[src/rtl/scan_mux_seq.sv]
// ---------------------------------------------------------------------------
// scan_mux_seq
//   Registered N:1 channel multiplexer with two operating modes:
//     MANUAL - the channel is chosen by sel.
//     SCAN   - round-robin over the enabled channels, DWELL cycles each.
//   Every output is registered, so there is one cycle of latency from the
//   inputs to out.
//
// Ports
//   clk        in   1          rising-edge clock
//   rst        in   1          synchronous active-high reset
//   in         in   NUM_CH*DW  flattened channel data, channel k = in[k*DW +: DW]
//   sel        in   SELW       MANUAL select, or start hint on SCAN entry
//   mode       in   1          0 = MANUAL, 1 = SCAN
//   ch_en      in   NUM_CH     per-channel enable mask
//   out        out  DW         selected data (registered)
//   out_ch     out  SELW       channel id that produced out
//   out_valid  out  1          out comes from an enabled, in-range channel
//   wrap       out  1          one-cycle pulse when the scan moves to a
//                              channel id <= the previous one
// ---------------------------------------------------------------------------
module scan_mux_seq #(
  parameter int NUM_CH = 16,
  parameter int DW     = 1,
  parameter int SELW   = 4,
  parameter int DWELL  = 4
) (
  input  logic                 clk,
  input  logic                 rst,
  input  logic [NUM_CH*DW-1:0] in,
  input  logic [SELW-1:0]      sel,
  input  logic                 mode,
  input  logic [NUM_CH-1:0]    ch_en,
  output logic [DW-1:0]        out,
  output logic [SELW-1:0]      out_ch,
  output logic                 out_valid,
  output logic                 wrap
);

  localparam int CW = (DWELL > 1) ? $clog2(DWELL) : 1;

  typedef enum logic {ST_MANUAL, ST_SCAN} state_t;

  state_t          state_q, state_d;
  logic [SELW-1:0] ptr_q, ptr_d;
  logic [CW-1:0]   dwell_q, dwell_d;
  // Set while SCAN has no enabled channel; the next non-empty mask re-enters.
  logic            hold_q, hold_d;
  logic [DW-1:0]   out_q, out_d;
  logic [SELW-1:0] out_ch_q, out_ch_d;
  logic            out_valid_q, out_valid_d;
  logic            wrap_q, wrap_d;

  // Unflattened channel data.
  logic [DW-1:0] ch_data [NUM_CH];

  genvar gi;
  generate
    for (gi = 0; gi < NUM_CH; gi++) begin : g_unpack
      assign ch_data[gi] = in[gi*DW +: DW];
    end
  endgenerate

  // -------------------------------------------------------------------------
  // Channel search: entry pointer, next pointer after ptr_q, enable at ptr_q.
  // Loops count downward so the last hit is the lowest matching index.
  // -------------------------------------------------------------------------
  logic [SELW-1:0] lowest_ptr;
  logic [SELW-1:0] entry_ptr;
  logic            entry_found;
  logic [SELW-1:0] next_ptr;
  logic            next_found;
  logic            ptr_en;

  always_comb begin
    lowest_ptr  = '0;
    entry_ptr   = '0;
    entry_found = 1'b0;
    next_ptr    = '0;
    next_found  = 1'b0;
    ptr_en      = 1'b0;
    for (int i = NUM_CH - 1; i >= 0; i--) begin
      if (ch_en[i]) begin
        lowest_ptr = SELW'(i);
        if (SELW'(i) >= sel) begin
          entry_ptr   = SELW'(i);
          entry_found = 1'b1;
        end
        if (SELW'(i) > ptr_q) begin
          next_ptr   = SELW'(i);
          next_found = 1'b1;
        end
      end
      if (SELW'(i) == ptr_q) begin
        ptr_en = ch_en[i];
      end
    end
    if (!entry_found) begin
      entry_ptr = lowest_ptr;
    end
    // Nothing above ptr_q: wrap round to the lowest enabled channel.
    if (!next_found) begin
      next_ptr = lowest_ptr;
    end
  end

  // -------------------------------------------------------------------------
  // Decide the scan pointer for this edge.
  // -------------------------------------------------------------------------
  logic any_en;
  logic entering;
  logic advance;
  logic [SELW-1:0] scan_ptr;

  always_comb begin
    any_en   = |ch_en;
    entering = (state_q == ST_MANUAL) || hold_q;
    advance  = 1'b0;
    scan_ptr = ptr_q;
    if (entering) begin
      scan_ptr = entry_ptr;
    end else if ((dwell_q == CW'(DWELL - 1)) || !ptr_en) begin
      // Dwell expired, or the current channel was disabled mid-dwell.
      advance  = 1'b1;
      scan_ptr = next_ptr;
    end
  end

  // -------------------------------------------------------------------------
  // Data / enable lookup at the channel that will be presented. An index
  // beyond NUM_CH matches nothing and therefore yields zero / disabled.
  // -------------------------------------------------------------------------
  logic [SELW-1:0] look_idx;
  logic [DW-1:0]   look_data;
  logic            look_en;

  always_comb begin
    look_idx  = mode ? scan_ptr : sel;
    look_data = '0;
    look_en   = 1'b0;
    for (int i = 0; i < NUM_CH; i++) begin
      if (SELW'(i) == look_idx) begin
        look_data = ch_data[i];
        look_en   = ch_en[i];
      end
    end
  end

  // -------------------------------------------------------------------------
  // Next-state logic.
  // -------------------------------------------------------------------------
  always_comb begin
    state_d     = mode ? ST_SCAN : ST_MANUAL;
    ptr_d       = ptr_q;
    dwell_d     = dwell_q;
    hold_d      = 1'b0;
    out_d       = '0;
    out_ch_d    = ptr_q;
    out_valid_d = 1'b0;
    wrap_d      = 1'b0;

    if (!mode) begin
      ptr_d    = '0;
      dwell_d  = '0;
      out_ch_d = sel;
      if (look_en) begin
        out_d       = look_data;
        out_valid_d = 1'b1;
      end
    end else if (!any_en) begin
      hold_d  = 1'b1;
      dwell_d = '0;
    end else begin
      ptr_d       = scan_ptr;
      out_ch_d    = scan_ptr;
      out_d       = look_data;
      out_valid_d = 1'b1;
      if (entering || advance) begin
        dwell_d = '0;
      end else begin
        dwell_d = dwell_q + CW'(1);
      end
      wrap_d = advance && (scan_ptr <= ptr_q);
    end
  end

  always_ff @(posedge clk) begin
    if (rst) begin
      state_q     <= ST_MANUAL;
      ptr_q       <= '0;
      dwell_q     <= '0;
      hold_q      <= 1'b0;
      out_q       <= '0;
      out_ch_q    <= '0;
      out_valid_q <= 1'b0;
      wrap_q      <= 1'b0;
    end else begin
      state_q     <= state_d;
      ptr_q       <= ptr_d;
      dwell_q     <= dwell_d;
      hold_q      <= hold_d;
      out_q       <= out_d;
      out_ch_q    <= out_ch_d;
      out_valid_q <= out_valid_d;
      wrap_q      <= wrap_d;
    end
  end

  assign out       = out_q;
  assign out_ch    = out_ch_q;
  assign out_valid = out_valid_q;
  assign wrap      = wrap_q;

endmodule
[config.mk]
export PLATFORM = asap7
export DESIGN_NAME = scan_mux_seq
export DESIGN_NICKNAME = d
export VERILOG_FILES = /design/src/rtl/scan_mux_seq.sv
export SDC_FILE = /design/constraint.sdc
export NUM_CORES = 1
export LEC_CHECK = 0
export BUFFER_PORTS_ARGS = -buffer_cell BUFx2_ASAP7_75t_R
export CAP_MARGIN = 10
export CORE_MARGIN = 1
export CORE_UTILIZATION = 37
export CORNER = BC
export DETAILED_ROUTE_END_ITERATION = 8
export PLACE_DENSITY = 0.68
export SLEW_MARGIN = 5
export SYNTH_ARGS = -nofsm -noshare
export SYNTH_HDL_FRONTEND = slang
export SYNTH_SLANG_ARGS = --single-unit
[constraint.sdc]
# times in ps, capacitances in fF
create_clock -name clk -period 550 [get_ports clk]
set_clock_uncertainty 15 [all_clocks]
set_input_delay 137.5 -clock clk [delete_from_list [all_inputs] [get_ports clk]]
set_output_delay 137.5 -clock clk [all_outputs]
set_load 10 [all_outputs]
==> results.md, run 1 <==
- Outcome: finished clean
- Cells after Synth: 377
- MaxCap Viol Count: 0
- Hold EP: dwell_q[0]
- CTS Sinks: 15
- Switching Power: 0.0864 mW
- Die height: between 10 and 15 um
- Count leader, synth: INVx1
- Final Max Tran Viols: 0
- Hold Crit Class: register to register
- Vias per inst: 7.87
- DR vias: between 3000 and 4000
- Switching Share: roughly two fifths
- Setup violations, final: 0
- Core area: 106 um2
- Async S/R FF share, synth: 0%
- Maximum VDD drop: 2.88 mV
- Worst setup SP type: primary input
- Worst-path clk slew: 22 ps
- Clock Path Buffers: 2
- Top cells by count, synth: INVx1, OA21x2, AND2x2, AO21x1, NAND2x1
- Detailed Route WL: 1030 um
- RSZ-0062 raised after global routing: false
- P per Cell Area: 5020 nW/um2
- Fmax: 2.22 GHz
- Worst R2R Path Depth: 12
- Required time of the critical path: roughly 570 ps
- # H-tree levels: 1
- Routed wire per std cell: 2.16 um
- Hold_sp: dwell_q[0]
- R2R Path Start: ptr_q[3]
- CTS Root Cell: BUFx2
- CTS Hold Bufs: 0
- Layout cell share with drive strength beyond 1: about two fifths
- #FFs+latches synth: 15
- Starting DRT DRC Count: between 50 and 60
- Largest net degree at the start of global routing: 26
- Reg2Reg Setup Slack: 115 ps
- Setup bufs post-CTS: 0
- Synth area leader: DFFHQNx1
- Multi-input logic area: 31.1 um2
- Internal Pwr Total: 0.131 mW
- Total grt overflow: 0
- Total power: 0.218 mW
- Headroom to the max-slew limit: a little under three fifths
- Arr. time, crit path: ~470 ps
- Setup TNS: 0 ps
- Ranking of synthesized cells by area: DFFHQNx1, OA21x2, AND2x2
- GP Congestion: 0.611
- Mean Syn Cell Area: 0.105 um2
- Critical path peak fanout: 18
- Ant. Diodes: 0
- Sequential share of the synthesized area: 11.0%
- Critical Path End Type: register
- Area grow syn2layout: 9.10%
- Synthesized area: 39.7 um2
- Critical path class: primary input to register
- Initial Utilization: 37.6%
- Vias in the first global route: 3530
- Leak Pwr: 26.7 nW
- Actual slew at the worst max-slew pin: 140 ps
- Syn nets: 416
- Comb pwr share: 55.6%
- # fillers: 600
- Worst hold path depth: 1
- Layout Nets: ~440
- Yosys top cell area share: 11.0%
- DRT Pass-1 Iters: 4
- Clock latency on the worst-skew pair: 33 ps
- Ports: 46
- R2r endpoint: out
- Post-route minimum period: 451 ps
- Fin crit share: 82.0%
- PortBufs: between 40 and 50
- # resized after CTS: 0
- Die X: 12.4 um
- CTS Buf Count: 3
- TritonCTS clock tree: built
- Reg area: 4.37 um2
- Clock power share: 21.1%
- GR Util All Layers: 7.96%
- Flop pwr share: 23.3%
- Top FF cell, synth: DFFHQNx1
- Die ar.: 153 um2
- Final Hold Fails: 0
- Ys Warns: 1
- Residual DRC: 0
- Post-detail-place hpwl: between 800 and 900 um
- First-pass GRT wire length: 1610 um
- Yosys cell types: 42
- Post-route ant nets: 0
- Standard-cell rows: 38
[flip-flops by register name, summed over array words and instances (netlist names)]
register	cells
dwell_q	2
hold_q	1
out	1
out_ch	4
out_valid	1
ptr_q	4
state_q	1
wrap	1
[logic make-up (layout without fill, tap and decap cells)]
| logic type | after synthesis | in the layout | share of synthesized area (%) |
|---|---|---|---|
| flip-flops | 15 | 15 | 11.0 |
| XOR/XNOR | 1 | 1 | 0.404 |
| AO/OA/AOI/OAI | 138 | 138 | 40.8 |
| AND/OR/NAND/NOR | 154 | 154 | 36.1 |
| buffers and inverters | 66 | 88 | 10.8 |
| adder cells (fa/ha/maj) | 3 | 3 | 0.990 |
[worst max-delay path: stages]
cell and delay, ps:
BUFx2 30, AND3x1 28, OAI21x1 12, AO22x1 27, OR5x1 40, NAND2x1 10, OR3x1 19, AO221x2 29
NOR2x1 20, OA211x2 33, OR5x1 32, OA21x2 18, OA211x2 25
[power groups by stage]
stage / registers [mW] / clock network (mW) / logic (mW)
2_1_floorplan: 0.0484 / 0 / 0.109
3_3_place_gp: 0.0523 / 0 / 0.119
3_5_place_dp: 0.0523 / 0 / 0.120
4_1_cts: 0.0507 / 0.0464 / 0.120
5_1_grt: 0.0510 / 0.0475 / 0.126
6_report: 0.0508 / 0.0459 / 0.121
[final cells by class]
class,instances,area share [%]
multi-input combinational,296,71.7
sequential,15,10.1
timing repair buffer,46,7.77
tap,76,5.11
inverter,38,3.83
clock buffer,4,1.51
[layer usage]
metal	wire length (um)	vias to the layer above	global-route usage (%)	part of all wire [%]
M6	0	0	0	0
M3	515	274	17.4	50
M4	126	45	1.87	12
M2	353	1983	17.5	34
M1	-	1437	-	-
M5	31	0	1.47	3.0
M7	0	-	0	0
[cell usage in the layout (no fill, tap or decap), types with 13 or more instances in the layout]
master | Yosys | routed
BUFx2 | 14 | 48
INVx1 | 38 | 38
OA21x2 | 30 | 30
AND2x2 | 29 | 29
NAND2x1 | 26 | 26
AO21x1 | 26 | 26
NOR2x1 | 23 | 23
AND3x1 | 20 | 20
OA211x2 | 19 | 19
DFFHQNx1 | 15 | 15
OR3x1 | 13 | 13
OAI21x1 | 13 | 13
[per-stage QoR]
stage	utilization (%)	instances	hold slack (ps)	area [um2]	worst slack, ps
after floorplan	-	377	35.2	39.7	93.4
after global placement	40.4	471	37.1	42.7	66.9
after detailed placement	40.4	471	37.1	42.7	61.9
after CTS	41.0	475	38.3	43.4	105
after global routing	41.0	475	39.5	43.4	91.4
final	41.0	475	38.0	43.4	99.0
[how the worst max path moves through the flow]
stage,start,to,slack [ps],cells after the start
finish,sel[3],out,99,13
CTS,sel[3],out,105,13
detailed placement,sel[3],out,62,13
floorplan,ch_en[2],out,93,13
global placement,sel[3],out,67,13
global route,sel[3],out,91,13
No activity file was read; power rests on OpenSTA's default activity.
==> run 2: changes to the inputs <==
--- a/config.mk
+++ b/config.mk
@@ -5,6 +5,7 @@
 export SDC_FILE = /design/constraint.sdc
 export NUM_CORES = 1
 export LEC_CHECK = 0
+export ABC_AREA = 1
 export BUFFER_PORTS_ARGS = -buffer_cell BUFx2_ASAP7_75t_R
 export CAP_MARGIN = 10
 export CORE_MARGIN = 1
==> constraint.sdc (replaced) <==
# times in ps, capacitances in fF
create_clock -name clk -period 430 [get_ports clk]
set_clock_uncertainty 15 [all_clocks]
set_input_delay 107.5 -clock clk [delete_from_list [all_inputs] [get_ports clk]]
set_output_delay 107.5 -clock clk [all_outputs]
set_load 10 [all_outputs]
==> results.md, run 2 <==
- Total grt overflow: 0 (unchanged)
- Synthesized area: 40.4 um2 (was 39.7 um2)
- Initial Utilization: 38.0% (was 37.6%)
- Yosys cell types: 34 (was 42)
- # H-tree levels: 1 (unchanged)
- CTS Root Cell: BUFx2 (unchanged)
- Uppermost layer routed: M5 (unchanged)
- Synth area leader: DFFHQNx1 (unchanged)
- Pre-CTS setup slack: -23.0 ps (was 61.9 ps)
- GP Congestion: 0.589 (was 0.611)
- Vias in the first global route: 3466 (was 3530)
- Post-route ant nets: 0 (unchanged)
- Yosys top cell area share: 10.8% (was 11.0%)
- Headroom to the max-slew limit: 83.4% (was 56.2%)
- Post-detail-place hpwl: 903 um (was 814 um)
- Standard-cell rows: 38 (unchanged)
- Hold Crit Class: register to register (unchanged)
- Ports: 46 (unchanged)
- Syn nets: 439 (was 416)
- CTS Buf Count: 3 (unchanged)
- Clock latency on the worst-skew pair: 32 ps (was 33 ps)
- MaxCap Viol Count: 0 (unchanged)
- Final core occ: 49.7% (was 41.0%)
- CTS Hold Bufs: 0 (unchanged)
- GR Util All Layers: 8.04% (was 7.96%)
- PortBufs: 45 (unchanged)
- # fillers: 600 (unchanged)
- First-pass GRT wire length: 1600 um (was 1610 um)
- CTS Sinks: 15 (unchanged)
- Flop pwr share: 20.0% (was 23.3%)
- Layout cell share with drive strength beyond 1: 41.5% (was 39.3%)
- Die height: 12.4 um (about the same)
- Starting DRT DRC Count: 82 (was 59)
- Switching Power: 0.130 mW (was 0.0864 mW)
- Outcome: finished clean (unchanged)
- Top cells by count, synth: INVx1, NAND2x1, NOR2x1, AOI21x1, OAI21x1 (was INVx1, OA21x2, AND2x2, AO21x1, NAND2x1)
- Comb pwr share: 65.7% (was 55.6%)
- Most frequent cells in the layout: BUFx3, INVx1, BUFx2, NOR2x1, NAND2x1 (was BUFx2, INVx1, OA21x2, AND2x2)
- Switching Share: 43.7% (was 39.7%)
- Critical path peak fanout: 6 (was 18)
- Sequential share of the synthesized area: 10.8% (was 11.0%)
- Residual DRC: 0 (unchanged)
- Multi-input logic area: 30.4 um2 (was 31.1 um2)
- Setup violations, final: 0 (unchanged)
- Final Hold Fails: 0 (unchanged)
- Most common cell after layout, fill and taps aside: BUFx3 (was BUFx2)
- Setup TNS: 0 ps (unchanged)
- RSZ-0062 raised after global routing: false (unchanged)
- DRT Pass-1 Iters: 4 (unchanged)
- Routed wire per std cell: 1.64 um (was 2.16 um)
- Count leader, synth: INVx1 (unchanged)
- Ys Warns: 1 (unchanged)
- Mean Syn Cell Area: 0.101 um2 (was 0.105 um2)
- Area grow syn2layout: 30.9% (was 9.10%)
- Worst setup SP type: primary input (unchanged)
- Top FF cell, synth: DFFHQNx1 (unchanged)
- Ant. Diodes: 0 (unchanged)
- TritonCTS clock tree: built (unchanged)
- Leak Pwr: 34.8 nW (was 26.7 nW)
- Critical path class: primary input to register (unchanged)
- Clock Path Buffers: 2 (unchanged)
- Fmax: 2.42 GHz
- Ranking of synthesized cells by area: DFFHQNx1, AOI21x1, OAI21x1 (was DFFHQNx1, OA21x2, AND2x2)
- Maximum VDD drop: 1.75 mV (was 2.88 mV)
- Core area: 106 um2 (about the same)
- P per Cell Area: 5640 nW/um2 (was 5020 nW/um2)
- Clock power share: 14.2% (was 21.1%)
- Die ar.: 155 um2 (was 153 um2)
- Required time of the critical path: 437 ps (was 566 ps)
- Worst-path clk slew: 21 ps (was 22 ps)
- DR vias: 3686 (was 3739)
- Critical Path End Type: register (unchanged)
- Internal Pwr Total: 0.168 mW (was 0.131 mW)
- # resized after CTS: 0 (unchanged)
- Vias per inst: 6.15 (was 7.87)
- Post-route minimum period: 413 ps
- #FFs+latches synth: 15 (unchanged)
- Detailed Route WL: 985 um (was 1030 um)
- Largest net degree at the start of global routing: 11 (was 26)
- Async S/R FF share, synth: 0% (unchanged)
- Actual slew at the worst max-slew pin: 53.2 ps (was 140 ps)
- Die X: 12.4 um (about the same)
- Layout Nets: 563 (was 439)
- Routed length on M2: 377 um (was 353 um)
- Final Max Tran Viols: 0 (unchanged)
- Reg area: 4.37 um2 (unchanged)
- Final worst slack: 16.6 ps (was 99.0 ps)
- M4 Wirelength: 108 um (was 126 um)
- Fin crit share: 96.1%
- M3 routed WL: 484 um (was 515 um)
- Arr. time, crit path: 421 ps (was 467 ps)
- Cells after Synth: 400 (was 377)
-- run 2: cell count changes in the layout (fill, tap and decap cells not counted), sizes merged, moves of 7 or more --
cell | before | now
OA211 | 19 | 4
NAND3 | 0 | 10
NAND2 | 26 | 48
BUF | 50 | 135
AOI21 | 7 | 34
AND2 | 31 | 21
OAI21 | 13 | 33
INV | 38 | 87
AND4 | 12 | 5
NOR2 | 23 | 51
OA21 | 30 | 9
OR3 | 14 | 3
AO221 | 7 | 0
-- run 2: worst max-delay path: stages --
cell and delay [ps]:
BUFx2 22, NAND2x2 20, NAND2x1 10, AOI21x1 13, NOR2x1 12, AND2x4 17, NAND3x2 11, NOR2x2 14
INVx2 9, OR2x2 16, OAI21x1 8, NAND2x1 12, NAND2x2 9, AOI21x1 21, INVx3 12, AOI21x1 23
NAND3x1 11, NAND2x1 12, NOR2x1 9, AOI21x1 11, OAI21x1 9, AOI21x1 10, OAI21x1 8, AOI21x1 9
-- run 2: repair_timing --
action | 4_1_cts | 5_1_grt
endpoints found under the setup margin | 0 | 1
endpoints found under the hold margin | 0 | 0
setup buffers | 0 | 1
-- run 2: cell families after synthesis --
| logic type | count (synthesis) | share of synthesized area (%) |
|---|---|---|
| AO/OA/AOI/OAI | 111 | 30.5 |
| buffers and inverters | 99 | 14.2 |
| flip-flops | 15 | 10.8 |
| AND/OR/NAND/NOR | 175 | 44.5 |
-- run 2: power by group through the flow --
stage / sequential [mW] / clock [mW] / combinational [mW]
2_1_floorplan: 0.0613 / 0 / 0.141
3_3_place_gp: 0.0616 / 0 / 0.193
3_5_place_dp: 0.0617 / 0 / 0.194
4_1_cts: 0.0596 / 0.0430 / 0.195
5_1_grt: 0.0598 / 0.0445 / 0.204
6_report: 0.0596 / 0.0424 / 0.196
-- run 2: final cells by class --
type / instances / share of cell area [%]
sequential: 15 / 8.28
timing repair buffer: 131 / 21.1
inverter: 87 / 8.06
multi-input combinational: 286 / 57.5
tap: 76 / 4.19
clock buffer: 4 / 0.855
-- run 2: path summary, 6_finish.rpt --
kind,depth (start not counted),to,slack (ps),start
worst max register to register,21,out,32,ptr_q[3]
worst min register to register,1,dwell_q[0],29,dwell_q[0]
worst min-delay path,1,dwell_q[0],29,dwell_q[0]
worst max-delay path,24,out,17,sel[3]
-- run 2: through the flow --
stage / hold slack, ps / std cells / instance area, um2 / total power, mW
after CTS: 29.0 / 598 / 52.7 / 0.297
after global routing: 31.5 / 599 / 52.8 / 0.308
after global placement: 27.8 / 594 / 52.2 / 0.255
final: 28.7 / 599 / 52.8 / 0.298
after floorplan: 25.9 / 400 / 40.5 / 0.202
after detailed placement: 28.6 / 594 / 52.2 / 0.256
-- run 2: metal layers --
layer  GRT usage (%)  vias up
M7                 0        -
M6                 0        0
M5              1.01        0
M4              1.87       17
M3              16.7      208
M2              19.2     1926
M1                 -     1535
==> run 3: changes to the inputs <==
==> constraint.sdc (replaced) <==
# times in ps, capacitances in fF
create_clock -name clk -period 430 [get_ports clk]
set_clock_uncertainty 15 [all_clocks]
set_input_delay 64.5 -clock clk [delete_from_list [all_inputs] [get_ports clk]]
set_output_delay 64.5 -clock clk [all_outputs]
set_load 10 [all_outputs]
==> results.md, run 3 (same netlist as run 2, synthesis figures left out) <==
- Critical Path End Type: register (unchanged)
- WP buf/inv: 3 (unchanged)
- Hold Crit Class: primary input to register (was register to register)
- Crit path max-delay family: simple AND/OR/NAND/NOR gates (unchanged)
- Layout Nets: 489 (was 563)
- Routed wire per std cell: 1.79 um (was 1.64 um)
- DRT Pass-1 Iters: 3 (was 4)
- Maximum VDD drop: 1.47 mV (was 1.75 mV)
- CTS Root Cell: BUFx2 (unchanged)
- Cell mode on critical path: OAI21x1 (was AOI21x1)
- Reg area: 4.37 um2 (unchanged)
- Area grow syn2layout: 13.6% (was 30.9%)
- Pre-CTS setup slack: 8.31 ps (was -23.0 ps)
- Outcome: finished clean (unchanged)
- Post-route ant nets: 0 (unchanged)
- CP max stage delay: 37 ps (was 23 ps)
- Ant. Diodes: 0 (unchanged)
- Clock latency on the worst-skew pair: 32 ps (about the same)
- Vias per inst: 6.52 (was 6.15)
- MaxCap Viol Count: 0 (unchanged)
- Most frequent cells in the layout: INVx1, BUFx2, NOR2x1, NAND2x1, AOI21x1 (was BUFx3, INVx1, BUFx2, NOR2x1, NAND2x1)
- GP Congestion: 0.599 (was 0.589)
- Total grt overflow: 0 (unchanged)
- Ports: 46 (unchanged)
- Final worst slack: 24.9 ps (was 16.6 ps)
- Starting DRT DRC Count: 48 (was 82)
- Post-detail-place hpwl: 839 um (was 903 um)
- Post-route minimum period: 405 ps (was 413 ps)
- Critical path peak fanout: 8 (was 6)
- Die ar.: 155 um2 (unchanged)
- Vias in the first global route: 3215 (was 3466)
- Initial Utilization: 38.0% (unchanged)
- Leak Pwr: 28.5 nW (was 34.8 nW)
- Worst setup SP type: register (was primary input)
- Die height: 12.4 um (unchanged)
- Setup violations, final: 0 (unchanged)
- Arr. time, crit path: 413 ps (was 421 ps)
- Core area: 106 um2 (unchanged)
- CTS Sinks: 15 (unchanged)
- Actual slew at the worst max-slew pin: 59.8 ps (was 53.2 ps)
- DR vias: 3422 (was 3686)
- Most common cell after layout, fill and taps aside: INVx1 (was BUFx3)
- Fin crit share: 94.2% (was 96.1%)
- Final Hold Fails: 0 (unchanged)
- Worst path cell trace: BUFx3 -> INVx8 -> NOR2x2 -> AO21x2 -> AO21x1 -> OR3x2 -> NOR2x2 -> NAND2x2 -> INVx2 -> OAI21x1 -> NAND2x1 -> OAI21x1 -> NAND2x1 -> OAI21x1 -> NOR2x2 -> AND3x1 -> NOR2x1 -> AOI21x1 -> OAI21x1 -> AOI21x1 -> OAI21x1 -> AOI21x1 (was BUFx2 -> NAND2x2 -> NAND2x1 -> AOI21x1 -> NOR2x1 -> AND2x4 -> NAND3x2 -> NOR2x2 -> INVx2 -> OR2x2 -> OAI21x1 -> NAND2x1 -> NAND2x2 -> AOI21x1 -> INVx3 -> AOI21x1 -> NAND3x1 -> NAND2x1 -> NOR2x1 -> AOI21x1 -> OAI21x1 -> AOI21x1 -> OAI21x1 -> AOI21x1)
- Standard-cell rows: 38 (unchanged)
- TritonCTS clock tree: built (unchanged)
- First-pass GRT wire length: 1520 um (was 1600 um)
- Required time of the critical path: 438 ps (was 437 ps)
- Multi-input logic area: 30.3 um2 (was 30.4 um2)
- # H-tree levels: 1 (unchanged)
- Layout cell share with drive strength beyond 1: 31.4% (was 41.5%)
- CTS Buf Count: 3 (unchanged)
- Clock Path Buffers: 2 (unchanged)
- Setup bufs post-CTS: 0 (unchanged)
- GR Util All Layers: 7.63% (was 8.04%)
- Critical path class: register to register (was primary input to register)
- # fillers: 567 (was 600)
- CTS Hold Bufs: 0 (unchanged)
- Die X: 12.4 um (unchanged)
- RSZ-0062 raised after global routing: false (unchanged)
- Residual DRC: 0 (unchanged)
- Headroom to the max-slew limit: 81.3% (was 83.4%)
- Fmax: 2.47 GHz (was 2.42 GHz)
- Largest net degree at the start of global routing: 10 (was 11)
- Detailed Route WL: 940 um (was 985 um)
- # resized after CTS: 0 (unchanged)
- Slowest-stage cell, CP: DFFHQNx1 (was AOI21x1)
- Final Max Tran Viols: 0 (unchanged)
- P per Cell Area: 5860 nW/um2 (was 5640 nW/um2)
- PortBufs: 45 (unchanged)
- Setup TNS: 0 ps (unchanged)
- Worst-path clk slew: 21 ps (about the same)
==> run 3: changes by cell type in the layout (fill, tap and decap cells not counted), sizes merged <==
cell and change:
BUF -74
==> run 3: cell type report <==
| type | instances | share of cell area (%) |
|---|---|---|
| Multi-Input combinational cell | 286 | 66.0 |
| Sequential cell | 15 | 9.54 |
| Timing Repair Buffer | 57 | 9.44 |
| Clock buffer | 4 | 0.985 |
| Inverter | 87 | 9.22 |
| Tap cell | 76 | 4.83 |
==> run 3: worst register-to-register path, stage delays in order (launching register included) <==
cell and delay (ps):
DFFHQNx1 37, BUFx3 25, INVx8 11, NOR2x2 17
AO21x2 25, AO21x1 20, OR3x2 29, NOR2x2 12
NAND2x2 13, INVx2 9, OAI21x1 9, NAND2x1 10
OAI21x1 13, NAND2x1 17, OAI21x1 24, NOR2x2 26
AND3x1 26, NOR2x1 10, AOI21x1 10, OAI21x1 9
AOI21x1 10, OAI21x1 9, AOI21x1 9
==> run 3: stage by stage <==
stage	hold WS, ps	instances	total power [mW]	util [%]	instance area [um2]
6_report	23.9	525	0.269	43.1	45.9
5_1_grt	22.4	525	0.278	43.1	45.9
4_1_cts	23.6	525	0.269	43.1	45.9
3_5_place_dp	28.9	521	0.228	42.7	45.4
3_3_place_gp	27.6	521	0.227	42.7	45.4
2_1_floorplan	25.9	400	0.201	-	40.4
==> run 3: final timing paths <==
path / slack (ps) / start / endpoint / cells past startpoint
setup / recovery: 25 / ptr_q[3] / out / 22
hold / removal: 24 / rst / out_ch[2] / 2
setup reg to reg: 25 / ptr_q[3] / out / 22
hold reg to reg: 29 / dwell_q[0] / dwell_q[0] / 1
==> run 3: metal layers <==
layer,vias up,wire (um),track usage [%],share of wire (%)
M5,0,14,1.06,1.5
M4,15,107,1.95,11
M3,202,455,15.6,48
M6,0,0,0,0
M1,1387,-,-,-
M7,-,0,0,0
M2,1818,362,18.2,39
==> run 3: where the power goes <==
part	leakage [nW]	switching (mW)	internal, mW	total (mW)
Combinational	25.7	0.105	0.0614	0.166
Sequential	2.44	0.00248	0.0578	0.0603
Clock	0.359	0.0176	0.0250	0.0427
Total	28.5	0.125	0.144	0.269
